--- src/rtl/entropy_collector_pkg.sv ---
// -----------------------------------------------------------------------------
// entropy_pkg
// Shared definitions for the entropy collector. It holds the peripheral
// register map, the data-path widths, the collector FSM state encoding and
// the bus request bundle that the FSM registers.
// -----------------------------------------------------------------------------
package entropy_pkg;

    // Data-path widths
    localparam int ADDR_W = 8;
    localparam int DATA_W = 16;
    localparam int WORD_W = 2 * DATA_W;

    // Peripheral register map
    localparam logic [ADDR_W-1:0] ADDR_ENT_WR_RNG1      = 8'h00;
    localparam logic [ADDR_W-1:0] ADDR_ENT_WR_RNG2      = 8'h01;
    localparam logic [ADDR_W-1:0] ADDR_ENT_RD_RNG1_RNG2 = 8'h10;
    localparam logic [ADDR_W-1:0] ADDR_ENT_RD_P         = 8'h11;
    localparam logic [ADDR_W-1:0] ADDR_ENT_RD_N         = 8'h12;

    // Collector FSM states
    typedef enum logic [2:0] {
        ST_START = 3'd0,
        ST_WR1   = 3'd1,
        ST_WR2   = 3'd2,
        ST_WAIT  = 3'd3,
        ST_RD_P  = 3'd4,
        ST_RD_N  = 3'd5
    } state_t;

    // One registered peripheral bus request
    typedef struct packed {
        logic              cs;
        logic              we;
        logic [ADDR_W-1:0] addr;
        logic [DATA_W-1:0] dwrite;
    } bus_req_t;

endpackage

--- src/rtl/entropy_collector_if.sv ---
// -----------------------------------------------------------------------------
// entropy_collector_if
// Groups the peripheral bus and the random-word stream of the collector.
//   cs/we/addr/dwrite : bus request driven by the collector
//   dread             : combinational read data from the peripheral
//   rnd_data/valid    : FIFO head word and not-empty flag
//   rnd_ready         : consumer accepts the head word
//   rnd_level         : FIFO occupancy
// master = collector side, slave = peripheral/consumer side.
// -----------------------------------------------------------------------------
interface entropy_collector_if
    import entropy_pkg::*;
#(
    parameter int FIFO_DEPTH = 4
);
    localparam int LEVEL_W = $clog2(FIFO_DEPTH) + 1;

    logic               cs;
    logic               we;
    logic [ADDR_W-1:0]  addr;
    logic [DATA_W-1:0]  dwrite;
    logic [DATA_W-1:0]  dread;
    logic [WORD_W-1:0]  rnd_data;
    logic               rnd_valid;
    logic               rnd_ready;
    logic [LEVEL_W-1:0] rnd_level;

    modport master (
        output cs, we, addr, dwrite, rnd_data, rnd_valid, rnd_level,
        input  dread, rnd_ready
    );

    modport slave (
        input  cs, we, addr, dwrite, rnd_data, rnd_valid, rnd_level,
        output dread, rnd_ready
    );
endinterface

--- src/rtl/entropy_collector_fifo.sv ---
// -----------------------------------------------------------------------------
// entropy_fifo
// Synchronous show-ahead FIFO. The head entry is always visible on rdata;
// a pop advances the read pointer so the next entry shows one cycle later.
// Ports: clk, nreset (sync, active-low), push/wdata, pop/rdata,
//        full, empty, level (occupancy).
// DEPTH must be a power of two so the pointers wrap naturally.
// -----------------------------------------------------------------------------
module entropy_fifo #(
    parameter  int WIDTH   = 32,
    parameter  int DEPTH   = 4,
    localparam int PTR_W   = $clog2(DEPTH),
    localparam int LEVEL_W = PTR_W + 1
) (
    input  logic               clk,
    input  logic               nreset,
    input  logic               push,
    input  logic [WIDTH-1:0]   wdata,
    input  logic               pop,
    output logic [WIDTH-1:0]   rdata,
    output logic               full,
    output logic               empty,
    output logic [LEVEL_W-1:0] level
);
    logic [WIDTH-1:0]   mem [DEPTH];
    logic [PTR_W-1:0]   wr_ptr;
    logic [PTR_W-1:0]   rd_ptr;
    logic [LEVEL_W-1:0] count;
    logic               do_push;
    logic               do_pop;

    assign full    = (count == LEVEL_W'(DEPTH));
    assign empty   = (count == '0);
    assign level   = count;
    assign rdata   = mem[rd_ptr];
    assign do_push = push && !full;
    assign do_pop  = pop && !empty;

    // Memory is cleared on reset so the head reads as zero while empty.
    always_ff @(posedge clk) begin
        if (!nreset) begin
            wr_ptr <= '0;
            rd_ptr <= '0;
            count  <= '0;
            for (int i = 0; i < DEPTH; i++) begin
                mem[i] <= '0;
            end
        end else begin
            if (do_push) begin
                mem[wr_ptr] <= wdata;
                wr_ptr      <= wr_ptr + PTR_W'(1);
            end
            if (do_pop) begin
                rd_ptr <= rd_ptr + PTR_W'(1);
            end
            case ({do_push, do_pop})
                2'b10:   count <= count + LEVEL_W'(1);
                2'b01:   count <= count - LEVEL_W'(1);
                default: count <= count;
            endcase
        end
    end
endmodule

--- src/rtl/entropy_collector.sv ---
// -----------------------------------------------------------------------------
// entropy_collector
// Bus initiator for the 16-bit entropy peripheral. After reset it writes the
// two ring-oscillator control bytes, then repeatedly waits SAMPLE_DELAY
// cycles and reads the P and N sample words. Each P^N sample is 16 bits;
// two consecutive samples form one 32-bit word (first sample in the upper
// half) pushed into a show-ahead FIFO that feeds a valid/ready consumer.
// Ports: clk, nreset (sync, active-low), enable (gates new sample pairs),
//        bus (entropy_collector_if.master: peripheral bus + word stream).
// -----------------------------------------------------------------------------
module entropy_collector
    import entropy_pkg::*;
#(
    parameter logic [7:0] RNG1_INIT    = 8'h55,
    parameter logic [7:0] RNG2_INIT    = 8'haa,
    parameter int         SAMPLE_DELAY = 16,
    parameter int         FIFO_DEPTH   = 4
) (
    input  logic                clk,
    input  logic                nreset,
    input  logic                enable,
    entropy_collector_if.master bus
);
    localparam int                LEVEL_W    = $clog2(FIFO_DEPTH) + 1;
    localparam logic [DATA_W-1:0] DELAY_LOAD = DATA_W'(SAMPLE_DELAY - 1);

    state_t             state;
    state_t             state_nxt;
    bus_req_t           bus_q;
    logic [DATA_W-1:0]  delay_ctr;
    logic [DATA_W-1:0]  p_reg;
    logic [DATA_W-1:0]  hi_reg;
    logic               half;
    logic [DATA_W-1:0]  sample;
    logic               push;
    logic               pop;
    logic               fifo_full;
    logic               fifo_empty;
    logic [WORD_W-1:0]  fifo_rdata;
    logic [LEVEL_W-1:0] fifo_level;

    // Bus request presented while the FSM sits in a given state.
    function automatic bus_req_t decode(state_t st);
        bus_req_t r;
        r = '0;
        case (st)
            ST_WR1: begin
                r.cs     = 1'b1;
                r.we     = 1'b1;
                r.addr   = ADDR_ENT_WR_RNG1;
                r.dwrite = {RNG1_INIT, 8'h00};
            end
            ST_WR2: begin
                r.cs     = 1'b1;
                r.we     = 1'b1;
                r.addr   = ADDR_ENT_WR_RNG2;
                r.dwrite = {8'h00, RNG2_INIT};
            end
            ST_RD_P: begin
                r.cs   = 1'b1;
                r.addr = ADDR_ENT_RD_P;
            end
            ST_RD_N: begin
                r.cs   = 1'b1;
                r.addr = ADDR_ENT_RD_N;
            end
            default: r = '0;
        endcase
        return r;
    endfunction

    // A pair is only started when the FIFO has room; since nothing else
    // pushes, the room is still there when the second half completes.
    always_comb begin
        state_nxt = state;
        case (state)
            ST_START: state_nxt = ST_WR1;
            ST_WR1:   state_nxt = ST_WR2;
            ST_WR2:   state_nxt = ST_WAIT;
            ST_WAIT:  if (delay_ctr == '0 && enable && !fifo_full) state_nxt = ST_RD_P;
            ST_RD_P:  state_nxt = ST_RD_N;
            ST_RD_N:  state_nxt = ST_WAIT;
            default:  state_nxt = ST_START;
        endcase
    end

    assign sample = p_reg ^ bus.dread;
    assign push   = (state == ST_RD_N) && half;

    // Bus outputs are registered from the next state, so they track the
    // state register exactly while coming straight out of flops.
    always_ff @(posedge clk) begin
        if (!nreset) begin
            state     <= ST_START;
            bus_q     <= '0;
            delay_ctr <= '0;
            p_reg     <= '0;
            hi_reg    <= '0;
            half      <= 1'b0;
        end else begin
            state <= state_nxt;
            bus_q <= decode(state_nxt);

            if (state_nxt == ST_WAIT && state != ST_WAIT) begin
                delay_ctr <= DELAY_LOAD;
            end else if (state == ST_WAIT && delay_ctr != '0) begin
                delay_ctr <= delay_ctr - DATA_W'(1);
            end

            if (state == ST_RD_P) begin
                p_reg <= bus.dread;
            end

            // A stalled partial word keeps hi_reg/half until the pair resumes.
            if (state == ST_RD_N) begin
                if (!half) begin
                    hi_reg <= sample;
                    half   <= 1'b1;
                end else begin
                    half   <= 1'b0;
                end
            end
        end
    end

    assign pop = !fifo_empty && bus.rnd_ready;

    entropy_fifo #(
        .WIDTH (WORD_W),
        .DEPTH (FIFO_DEPTH)
    ) u_fifo (
        .clk    (clk),
        .nreset (nreset),
        .push   (push),
        .wdata  ({hi_reg, sample}),
        .pop    (pop),
        .rdata  (fifo_rdata),
        .full   (fifo_full),
        .empty  (fifo_empty),
        .level  (fifo_level)
    );

    assign bus.cs        = bus_q.cs;
    assign bus.we        = bus_q.we;
    assign bus.addr      = bus_q.addr;
    assign bus.dwrite    = bus_q.dwrite;
    assign bus.rnd_data  = fifo_rdata;
    assign bus.rnd_valid = !fifo_empty;
    assign bus.rnd_level = fifo_level;
endmodule
--- src/flat_wrapper.sv ---
// flat-port wrapper written by rule: the top's interface ports become plain ports
module entropy_collector_flat import entropy_pkg::*;
#(
    parameter logic [7:0] RNG1_INIT    = 8'h55,
    parameter logic [7:0] RNG2_INIT    = 8'haa,
    parameter int         SAMPLE_DELAY = 16,
    parameter int         FIFO_DEPTH   = 4
)
  (clk, nreset, enable, bus_cs, bus_we, bus_addr, bus_dwrite, bus_rnd_data, bus_rnd_valid, bus_rnd_level, bus_dread, bus_rnd_ready);
  entropy_collector_if #(.FIFO_DEPTH(FIFO_DEPTH)) bus_i ();
  input  logic clk;
  input  logic nreset;
  input  logic enable;
  output wire logic [$bits(bus_i.cs)-1:0] bus_cs;
  output wire logic [$bits(bus_i.we)-1:0] bus_we;
  output wire logic [$bits(bus_i.addr)-1:0] bus_addr;
  output wire logic [$bits(bus_i.dwrite)-1:0] bus_dwrite;
  output wire logic [$bits(bus_i.rnd_data)-1:0] bus_rnd_data;
  output wire logic [$bits(bus_i.rnd_valid)-1:0] bus_rnd_valid;
  output wire logic [$bits(bus_i.rnd_level)-1:0] bus_rnd_level;
  input wire logic [$bits(bus_i.dread)-1:0] bus_dread;
  input wire logic [$bits(bus_i.rnd_ready)-1:0] bus_rnd_ready;
  assign bus_cs = bus_i.cs;
  assign bus_we = bus_i.we;
  assign bus_addr = bus_i.addr;
  assign bus_dwrite = bus_i.dwrite;
  assign bus_rnd_data = bus_i.rnd_data;
  assign bus_rnd_valid = bus_i.rnd_valid;
  assign bus_rnd_level = bus_i.rnd_level;
  assign bus_i.dread = bus_dread;
  assign bus_i.rnd_ready = bus_rnd_ready;
  entropy_collector #(.RNG1_INIT(RNG1_INIT), .RNG2_INIT(RNG2_INIT), .SAMPLE_DELAY(SAMPLE_DELAY), .FIFO_DEPTH(FIFO_DEPTH)) u_core (.clk(clk), .nreset(nreset), .enable(enable), .bus(bus_i));
endmodule
--- config.mk ---
export PLATFORM = ihp-sg13g2
export DESIGN_NAME = entropy_collector_flat
export DESIGN_NICKNAME = d
export VERILOG_FILES = /design/src/rtl/entropy_collector_pkg.sv /design/src/rtl/entropy_collector_if.sv /design/src/rtl/entropy_collector_fifo.sv /design/src/rtl/entropy_collector.sv /design/src/flat_wrapper.sv
export SDC_FILE = /design/constraint.sdc
export NUM_CORES = 1
export LEC_CHECK = 0
export BUFFER_PORTS_ARGS = -buffer_cell sg13g2_buf_2
export CAP_MARGIN = 0
export CORE_ASPECT_RATIO = 1.2
export CORE_UTILIZATION = 59
export CTS_CLUSTER_DIAMETER = 40
export DETAILED_ROUTE_END_ITERATION = 16
export PLACE_DENSITY = 0.84
export RECOVER_POWER = 25
export SYNTH_ARGS = -nofsm -noshare
export SYNTH_HDL_FRONTEND = slang
export SYNTH_SLANG_ARGS = --single-unit
--- constraint.sdc ---
create_clock -name clk -period 1.7 [get_ports clk]
set_input_delay 0.17 -clock clk [delete_from_list [all_inputs] [get_ports clk]]
set_output_delay 0.17 -clock clk [all_outputs]
set_load 0.1 [all_outputs]
==> summary.md, run 1 <==
| Metric | Value |
|---|---|
| # IOs | `82` |
| R2R depth | `8` |
| Startpoint Class | `flop` |
| Vias in the first global route | `7,566` |
| Core Region | `28,800 um2` |
| Clock Tree Buf Depth | `3` |
| Reg2Reg Setup Slack | `0.12 ns` |
| CP Capture Type | `primary output` |
| Routability congestion estimate | `0.506` |
| CTS Root Cell | `buf_8` |
| Starting DRT DRC Count | `388` |
| Slew Limit Fails | `0` |
| FF-to-FF End | `u_core.u_fifo.mem[2][17]` |
| I/O Buffers | `a little under 70` |
| Router iterations before antenna repair | `4` |
| Initial Util | `59.7%` |
| Largest cells by area after synthesis | `dfrbpq_1 56%, nand2_1 8.1%, mux4_1 7.1%` |
| Top Usage Layer GRT | `Metal2` |
| Residual DRC count | `0` |
| CTS tree | `done` |
| DR WL/cell | `24.0 um` |
| Layout Nets | `1,332` |
| Max-fanout violation count | `1` |
| Worst-Skew Late Latency | `about 0.37 ns` |
| Leak Pwr | `607 nW` |
| Synthesized flop and latch total | `196` |
| Number of fill cells in the layout | `between 1,000 and 1,500` |
| Tapcell count | `0` |
| GR Overflow Total | `0` |
| Core Util, Final | `between 70 and 80%` |
| Maximum VDD drop | `between 0.007 and 0.008 V` |
| GRT Metal3 Usage | `14.0%` |
| Violated checks | `fanout limit` |
| RSZ-0062 raised after global routing | `false` |
| Post-synthesis sequential area ratio | `55.8%` |
| First-pass GRT wire length | `49,600 um` |
| Critical path peak fanout | `8` |
| Width of the chip | `~190 um` |
| Routed WL | `31,600 um` |
| Layout area overhead | `23.1%` |
| Final min period | `1.59 ns` |
| Crit Path Class | `reg2out` |
| Top reg by flops | `u_core.u_fifo.mem` |
| Hold WC Path Type | `in2reg` |
| Final setup fails | `0` |
| Detailed Place HPWL | `23,200 um` |
| Syn. warnings | `1` |
| Worst-margin pin slew | `0.444 ns` |
| N_diodes | `0` |
| Share of layout cells above drive strength 1 | `9.44%` |
| Final Instance Count excl. Fillers | `1,314` |
| Via Count | `7,360` |
| Pwr/cell area | `approximately 520 nW/um2` |
| Antenna violations before repair | `0` |
| Worst-case clock skew | `0.00789 ns` |
| Final hold violations | `0` |
| Max stage delay on crit path | `0.31 ns` |
| Chip height | `222 um` |
| Top cell type's share of synthesized area | `55.8%` |
| Synthesized netlist cell count | `957` |
| Clk slew on worst S/H paths | `0.03 ns` |
| Pin count of the biggest net entering global routing | `17` |
| Worst r2r src | `u_core.state[2]` |
| Sink Count | `196` |
| Post-Syn Area | `17,200 um2` |
| FMAX | `0.629 GHz` |
| Post-DRT Antenna Nets | `0` |
| Run status | `complete, but fails checks` |
| Crit path DAT | `1.42 ns` |
| Max reg flops | `between 100 and 150` |
| Worst hold slack | `0.0365 ns` |
| Num CTS Buffers | `49` |
| CTS HTree Levels | `5` |
| Crit-path slowest cell | `buf_1` |
| Synth Area per Inst | `18.0 um2` |
| Total GRT Usage | `10.1%` |
| Global routing usage on Metal2 | `27.6%` |
| # Max-Cap Violations | `0` |
| Top post-synthesis cells by count | `196 x dfrbpq_1, 193 x nand2_1, 116 x o21ai_1` |
| Cell variety after synth | `33` |
| Row Count | `49` |
| DR vias/cell | `5.60` |
| CP Capture Point | `bus_rnd_data[9]` |
| Die Footprint | `roughly 42,000 um2` |
| Critical Path RT | `roughly 1.5 ns` |
| Most common cell in the netlist | `dfrbpq_1` |
| Slew headroom | `between 80% and 90%` |
| GRT Metal4 Usage | `less than 1%` |
| Critical path cell sequence | `buf_1 -> mux4_1 -> buf_2` |
| Leading area contributor after synthesis | `dfrbpq_1` |
| Ys flop type | `dfrbpq_1` |
| Post-Place Cells | `1,242` |
| Fin crit share | `93.5%` |
[worst max-delay path, delay by kind of cell, from the launching register on]
| family | cells | cell delay, ns |
|---|---|---|
| DFF | 1 | 0.30 |
| buffers and inverters | 2 | 0.52 |
| muxes | 1 | 0.23 |
[worst min-delay path by stage]
stage                        startpoint                        to  slack (ns)  cells past startpoint
2_1_floorplan      u_core.delay_ctr[15]      u_core.delay_ctr[15]        0.27                      2
3_3_place_gp       u_core.delay_ctr[15]      u_core.delay_ctr[15]        0.28                      2
3_5_place_dp   u_core.u_fifo.mem[1][26]  u_core.u_fifo.mem[1][26]        0.29                      2
4_1_cts                   bus_dread[12]          u_core.p_reg[12]        0.02                      3
5_1_grt                   bus_dread[12]          u_core.p_reg[12]       0.007                      3
6_report                  bus_dread[12]          u_core.p_reg[12]        0.04                      3
[per-layer routing]
layer   wire length [um]  up-vias
Metal5                 0        -
Metal1                 -     3893
Metal4              1270        0
Metal3             12200      168
Metal2             18100     3299
[power by group]
group | switching, W | internal [W]
clock network | 0.00137 | 0.00280
registers | 0.0000307 | 0.00632
logic | 0.000458 | 0.000129
total | 0.00186 | 0.00925
[cells in the final DEF, fill, tap and decap left out, types with 19 or more instances in the layout]
cell,count
xor2_1,19
buf_8,37
buf_2,63
nand2_1,193
and2_1,19
nor2_1,55
buf_1,107
nor2b_1,20
mux4_1,32
o21ai_1,116
a21oi_1,33
inv_1,42
dfrbpq_1,195
tiehi,196
nor3_1,53
[metrics by stage]
step | setup TNS [ns] | instance area [um2] | power, W | worst slack [ns]
floorplan | 0 | 18700 | 0.00685 | 0.0772
global placement | 0 | 19400 | 0.00696 | 0.218
detailed placement | -0.234 | 19400 | 0.00697 | -0.0553
CTS | 0 | 21200 | 0.0112 | 0.0496
global route | 0 | 21200 | 0.0114 | 0.000545
finish | 0 | 21200 | 0.0111 | 0.111
[final cells by class]
type                            count  area (um2)  area share [%]
Timing Repair Buffer              192        1760            8.32
Sequential cell                   196        9600            45.4
Tie cell                          209        1520            7.16
Inverter                           38         207           0.977
Multi-Input combinational cell    626        6560            31.0
Clock buffer                       49        1500            7.10
Clock inverter                      4        21.8           0.103
[kinds of logic after synthesis]
kind of cell	Yosys count	share of synthesized area, %
AO/OA/AOI/OAI	154	8.24
XOR/XNOR	22	1.86
buffers and inverters	133	5.95
flip-flops	196	55.8
multiplexers	49	8.88
other	2	0.0844
AND/OR/NAND/NOR	401	19.1
[repair_timing]
| action | in CTS | in global routing |
|---|---|---|
| hold buffers | 15 | 0 |
| endpoints found under the hold margin | 15 | 0 |
| setup buffers | 1 | 3 |
| resized for setup | 4 | 2 |
| pin swaps | 0 | 1 |
| setup endpoints to repair | 23 | 19 |
Power figures use the tool's default switching activity.
==> inputs of run 2 (changes only) <==
Settings changed: BUFFER_PORTS_ARGS -buffer_cell sg13g2_buf_2 to -buffer_cell sg13g2_buf_1.
==> run 2 against run 1 <==
The flow still finishes with violations (fanout limit). Cell count is 0.61% lower. Sequential cell count stayed put. Non-clock buffer count is 8 lower. Sequential share of layout area is 0.19 points higher. Clock-buffer cell count stayed put. Largest cell class unchanged. Global-route usage is 0.64 points higher. Clock skew hardly changed. Sequential power hardly changed. Routed wire length is 4.9% higher.
==> summary.md, run 2 (synthesized netlist as in run 1, its figures left out) <==
| Metric | Value |
|---|---|
| Via Count | `7,655` |
| Maximum VDD drop | `0.0158 V` |
| CTS tree | `done` |
| Initial Util | `59.7%` |
| Share of layout cells above drive strength 1 | `7.04%` |
| Routed WL | `33,100 um` |
| Post-Place Cells | `around 1,200` |
| Pin count of the biggest net entering global routing | `17` |
| Clock Tree Buf Depth | `3` |
| N_diodes | `0` |
| RSZ-0062 raised after global routing | `false` |
| Critical path depth | `4` |
| CTS Root Cell | `buf_8` |
| Sink Count | `196` |
| Final WS setup | `between 0.1 and 0.15 ns` |
| Clk slew on worst S/H paths | `0.03 ns` |
| Router iterations before antenna repair | `4` |
| CP top delay family | `buffers and inverters` |
| FMAX | `0.626 GHz` |
| Core Region | `~29,000 um2` |
| Hold WC Path Type | `in2reg` |
| I/O Buffers | `68` |
| DR vias/cell | `5.86` |
| Violated checks | `fanout limit` |
| Residual DRC count | `0` |
| Max stage delay on crit path | `approximately 0.29 ns` |
| Crit path DAT | `1.43 ns` |
| Critical Path RT | `1.53 ns` |
| Worst-case clock skew | `0.00756 ns` |
| DR WL/cell | `between 20 and 30 um` |
| Die Footprint | `between 40,000 and 50,000 um2` |
| CP Capture Type | `primary output` |
| Worst-margin pin slew | `between 0.4 and 0.5 ns` |
| Pwr/cell area | `between 500 and 600 nW/um2` |
| First-pass GRT wire length | `around 52,000 um` |
| Critical path cell sequence | `buf_2 -> buf_1 -> mux4_1 -> buf_4` |
| Run status | `complete, but fails checks` |
| Slew headroom | `82.7%` |
| Routability congestion estimate | `0.505` |
| Max reg flops | `128` |
| Vias in the first global route | `between 7,000 and 8,000` |
| Layout area overhead | `22.6%` |
| Chip height | `222 um` |
| Starting DRT DRC Count | `521` |
| Detailed Place HPWL | `~24,000 um` |
| Worst-Skew Late Latency | `0.38 ns` |
| Critical path peak fanout | `7` |
| Startpoint Class | `flop` |
| Tapcell count | `0` |
| Final setup fails | `0` |
| Slew Limit Fails | `0` |
| Post-DRT Antenna Nets | `0` |
| Row Count | `49` |
| # Max-Cap Violations | `0` |
| Final hold violations | `0` |
| Worst Path Buf+Inv | `3` |
| Reg2Reg Setup Slack | `~0.14 ns` |
| Max-fanout violation count | `1` |
| Post-place setup slack | `0.195 ns` |
| Hold depth | `3` |
| Total GRT Usage | `10.8%` |
| GR Overflow Total | `0` |
| R2R depth | `7` |
| Crit Path Class | `reg2out` |
| # IOs | `82` |
| Layout Nets | `1,324` |
| CTS HTree Levels | `5` |
| Leak Pwr | `622 nW` |
| Commonest non-fill, non-tap cell in the layout | `tiehi` |
| Fin crit share | `between 90% and 100%` |
| Num CTS Buffers | `49` |
| Width of the chip | `around 190 um` |
| Setup TNS | `0 ns` |
| Final Instance Count excl. Fillers | `1,306` |
| Commonest non-fill, non-tap cells in the layout | `196 x tiehi, 195 x dfrbpq_1, 193 x nand2_1` |
| Top reg by flops | `u_core.u_fifo.mem` |
| Crit-path slowest cell | `mux4_1` |
| Antenna violations before repair | `0` |
| Setup bufs post-CTS | `0` |
| Final min period | `1.60 ns` |
[run 2: cell types whose count changed in the layout (fill, tap and decap cells not counted), sizes merged]
| cell | delta |
|---|---|
| dlygate4sd3 | -5 |
| buf | -3 |
[run 2: timing repair]
item / 4_1_cts / 5_1_grt
endpoints found under the setup margin: 1 / 5
hold endpoints to repair: 10 / 0
hold buffers: 10 / 0
pin swaps: 0 / 0
gates cloned: 0 / 0
gates resized for setup: 1 / 3
[run 2: final cells by class]
type,count,area (um2)
Fill cell,1194,7720
Multi-Input combinational cell,626,6540
Inverter,38,207
Sequential cell,196,9600
Tie cell,209,1520
Clock inverter,4,21.8
Timing Repair Buffer,184,1690
Clock buffer,49,1500
[run 2: metal layers]
metal	GRT usage [%]	up-vias	wire length (um)
Metal5	0	-	11
Metal4	0.117	2	1700
Metal3	14.2	278	12400
Metal2	30.6	3500	19000
Metal1	-	3875	-
[run 2: where the power goes]
part	internal [W]	switching (W)	total, W
logic	0.000120	0.000467	0.000587
clock network	0.00280	0.00140	0.00420
registers	0.00632	0.0000286	0.00635
total	0.00924	0.00190	0.0111
[run 2: worst paths after layout]
check                            start                        to
setup / recovery                  flop          bus_rnd_data[27]
hold / removal            bus_dread[6]           u_core.p_reg[6]
setup reg to reg       u_core.state[2]  u_core.u_fifo.mem[3][30]
hold reg to reg   u_core.delay_ctr[15]      u_core.delay_ctr[15]
[run 2: tightest hold or removal path, cell delays in order]
cell and delay, ns:
buf_1 0.07, nand3_1 0.05, a21oi_1 0.05
[run 2: metrics by stage]
step	util (%)	power [W]	cell area [um2]	hold WS (ns)
detailed placement	67.4	0.00696	19400	0.279
global route	73.2	0.0114	21100	0.00215
CTS	73.3	0.0111	21100	0.00180
global placement	67.4	0.00695	19400	0.282
floorplan	-	0.00685	18700	0.265
finish	73.2	0.0111	21100	0.00809
==> inputs of run 3 (changes only) <==
Settings changed: CORE_UTILIZATION 59 to 54, PLACE_DENSITY 0.84 to 0.8, SYNTH_HIERARCHICAL from default to 1.
Clock period 1.7 ns to 1.4 ns, I/O delays scaled along.
==> run 3 against run 2 <==
The run ends with hold timing, fanout limit unresolved. First-iteration DRC count fell by 7.9%. Synthesized area grew 3.1%. Clock skew decreased by 0.0019 ns. Clock power increased by 23%. Sequential power rose by 22%. Sequential cell count stayed put. Global-route usage shrank 0.79 points. Design area is 8.0% higher.
==> summary.md, run 3 <==
| Metric | Value |
|---|---|
| Run status | `complete, but fails checks` |
| Violated checks | `hold timing, fanout limit` |
| # Max-Cap Violations | `0` |
| Leak Pwr | `782 nW` |
| Share of layout cells above drive strength 1 | `12.5%` |
| Largest cells by area after synthesis | `dfrbpq_1 54%, mux4_1 6.9%, mux2_1 6.9%` |
| CP Capture Type | `flop` |
| GR Overflow Total | `0` |
| CTS Root Cell | `buf_8` |
| Fin crit share | `96.3%` |
| Synthesized flop and latch total | `196` |
| DR WL/cell | `26.8 um` |
| Final hold violations | `1` |
| Top cell type's share of synthesized area | `54.2%` |
| Final min period | `1.35 ns` |
| Tapcell count | `0` |
| Top post-synthesis cells by count | `196 x dfrbpq_1, 92 x nand2_1, 69 x buf_1` |
| Worst-Skew Late Latency | `between 0.3 and 0.4 ns` |
| Initial Util | `54.6%` |
| Worst hold slack | `-0.0000542 ns` |
| Post-synthesis compound-gate area fraction | `6.84%` |
| Layout Nets | `around 1,300` |
| Starting DRT DRC Count | `480` |
| RSZ-0062 raised after global routing | `true` |
| Routed WL | `35,100 um` |
| Mux cell area share after synthesis | `a little over an eighth` |
| First-pass GRT wire length | `54,200 um` |
| Slew Limit Fails | `0` |
| Num CTS Buffers | `between 40 and 50` |
| Dominant combinational cell family by area after synthesis | `simple AND/OR/NAND/NOR gates` |
| N_diodes | `0` |
| Core Region | `32,500 um2` |
| Worst-case clock skew | `0.00562 ns` |
| Final setup fails | `0` |
| Sink Count | `196` |
| Syn. warnings | `5` |
| I/O Buffers | `68` |
| Synthesized netlist cell count | `~910` |
| Post-Syn Area | `17,700 um2` |
| Simple-gate share of the synthesized area | `17.7%` |
| Final WS setup | `0.0513 ns` |
| Hold WC Path Type | `in2reg` |
| Total GRT Usage | `9.97%` |
| Cell variety after synth | `34` |
| # IOs | `82` |
| Pwr/cell area | `602 nW/um2` |
| FMAX | `0.741 GHz` |
| Antenna violations before repair | `0` |
| Router iterations before antenna repair | `5` |
| Most common cell in the netlist | `dfrbpq_1` |
| Residual DRC count | `0` |
| Critical Path RT | `1.64 ns` |
| Width of the chip | `around 200 um` |
| XOR/XNOR Fraction of Synth Area | `2.21%` |
| Commonest non-fill, non-tap cell in the layout | `tiehi` |
| Row Count | `52` |
| Maximum VDD drop | `0.00857 V` |
| Vias in the first global route | `7,841` |
| Startpoint Class | `flop` |
| Post-DRT Antenna Nets | `0` |
| Crit Path Class | `reg2reg` |
| DR vias/cell | `5.91` |
| Crit path DAT | `1.59 ns` |
| Die Footprint | `46,800 um2` |
| Via Count | `7,736` |
| Pin count of the biggest net entering global routing | `17` |
| Critical path peak fanout | `8` |
| CTS tree | `done` |
| Clk slew on worst S/H paths | `0.03 ns` |
| Layout area overhead | `28.5%` |
| Chip height | `233 um` |
| Ys flop type | `dfrbpq_1` |
| Slew headroom | `82.1%` |
| Worst-margin pin slew | `0.449 ns` |
| Number of fill cells in the layout | `1,381` |
| Commonest non-fill, non-tap cells in the layout | `196 x tiehi, 193 x dfrbpq_1, 125 x buf_1` |
| Post-place setup slack | `0.0136 ns` |
| Leading area contributor after synthesis | `dfrbpq_1` |
| CTS HTree Levels | `5` |
| Max reg flops | `128` |
| Clock Tree Buf Depth | `3` |
| Detailed Place HPWL | `25,500 um` |
| Max-fanout violation count | `1` |
| Synth Area per Inst | `19.5 um2` |
| Routability congestion estimate | `0.510` |
| Top reg by flops | `u_core/u_fifo/mem` |
| Post-synthesis sequential area ratio | `a little over half` |
run 3: logic make-up (layout without fill, tap and decap cells):
| kind of cell | count (synthesis) | in the layout |
|---|---|---|
| AND/OR/NAND/NOR | 347 | 347 |
| buffers and inverters | 108 | 300 |
| flip-flops | 196 | 196 |
| multiplexers | 99 | 99 |
| XOR/XNOR | 27 | 27 |
| other | 3 | 209 |
| AO/OA/AOI/OAI | 131 | 131 |
run 3: cell type report:
| cell class | count | area (um2) | area share (%) |
|---|---|---|---|
| sequential | 196 | 9610 | 42.2 |
| timing repair buffer | 232 | 2830 | 12.4 |
| clock inverter | 4 | 21.8 | 0.0956 |
| clock buffer | 50 | 1510 | 6.64 |
| multi-input combinational | 604 | 7210 | 31.6 |
| tie | 209 | 1520 | 6.66 |
| inverter | 14 | 79.8 | 0.351 |
run 3: critical path, cell delays in order, from the launching register on:
cell and delay [ns]:
dfrbpq_1 0.18, buf_1 0.16, nand3b_1 0.13, buf_4 0.11
or4_1 0.25, nor3_2 0.14, nand3_1 0.12, a21oi_1 0.11
run 3: repair_timing:
action / CTS / global route
setup buffers: 0 / 21
setup endpoints to repair: 27 / 118
hold buffers: 14 / 0
cloned: 0 / 0
gates resized for setup: 14 / 45
pin swaps: 0 / 11
endpoints found under the hold margin: 14 / 0
run 3: path summary, 6_finish.rpt:
check / cells past startpoint / slack [ns] / from / end
worst max-delay path: 7 / 0.05 / u_core/state[1] / u_core/delay_ctr[14]
worst max register to register: 7 / 0.05 / u_core/state[1] / u_core/delay_ctr[14]
worst min-delay path: 3 / -0.00005 / bus_dread[3] / u_core/p_reg[3]
worst min register to register: 2 / 0.30 / u_core/u_fifo/mem[1][15] / u_core/u_fifo/mem[1][15]
run 3: layer usage:
layer | part of all wire (%) | up-vias | wire length (um) | track usage [%]
Metal5 | 0.040 | - | 14 | 0
Metal4 | 3.7 | 2 | 1300 | 0.205
Metal3 | 39 | 223 | 13900 | 14.2
Metal2 | 57 | 3582 | 19900 | 26.7
Metal1 | - | 3929 | - | -
run 3: metrics by stage:
step / cell area, um2 / instances / TNS [ns] / utilization, % / total power, W
after detailed placement: 20500 / 1220 / 0 / 63.3 / 0.00856
after CTS: 22400 / 1288 / 0 / 68.9 / 0.0137
final: 22800 / 1309 / 0 / 70.2 / 0.0137
after global placement: 20500 / 1220 / 0 / 63.3 / 0.00855
after global routing: 22800 / 1309 / -0.327 / 70.2 / 0.0140
after floorplan: 19400 / 1117 / -6.05 / - / 0.00839
run 3: power by group:
group	internal [W]	switching, W
logic	0.000222	0.000619
registers	0.00768	0.0000440
clock network	0.00341	0.00174
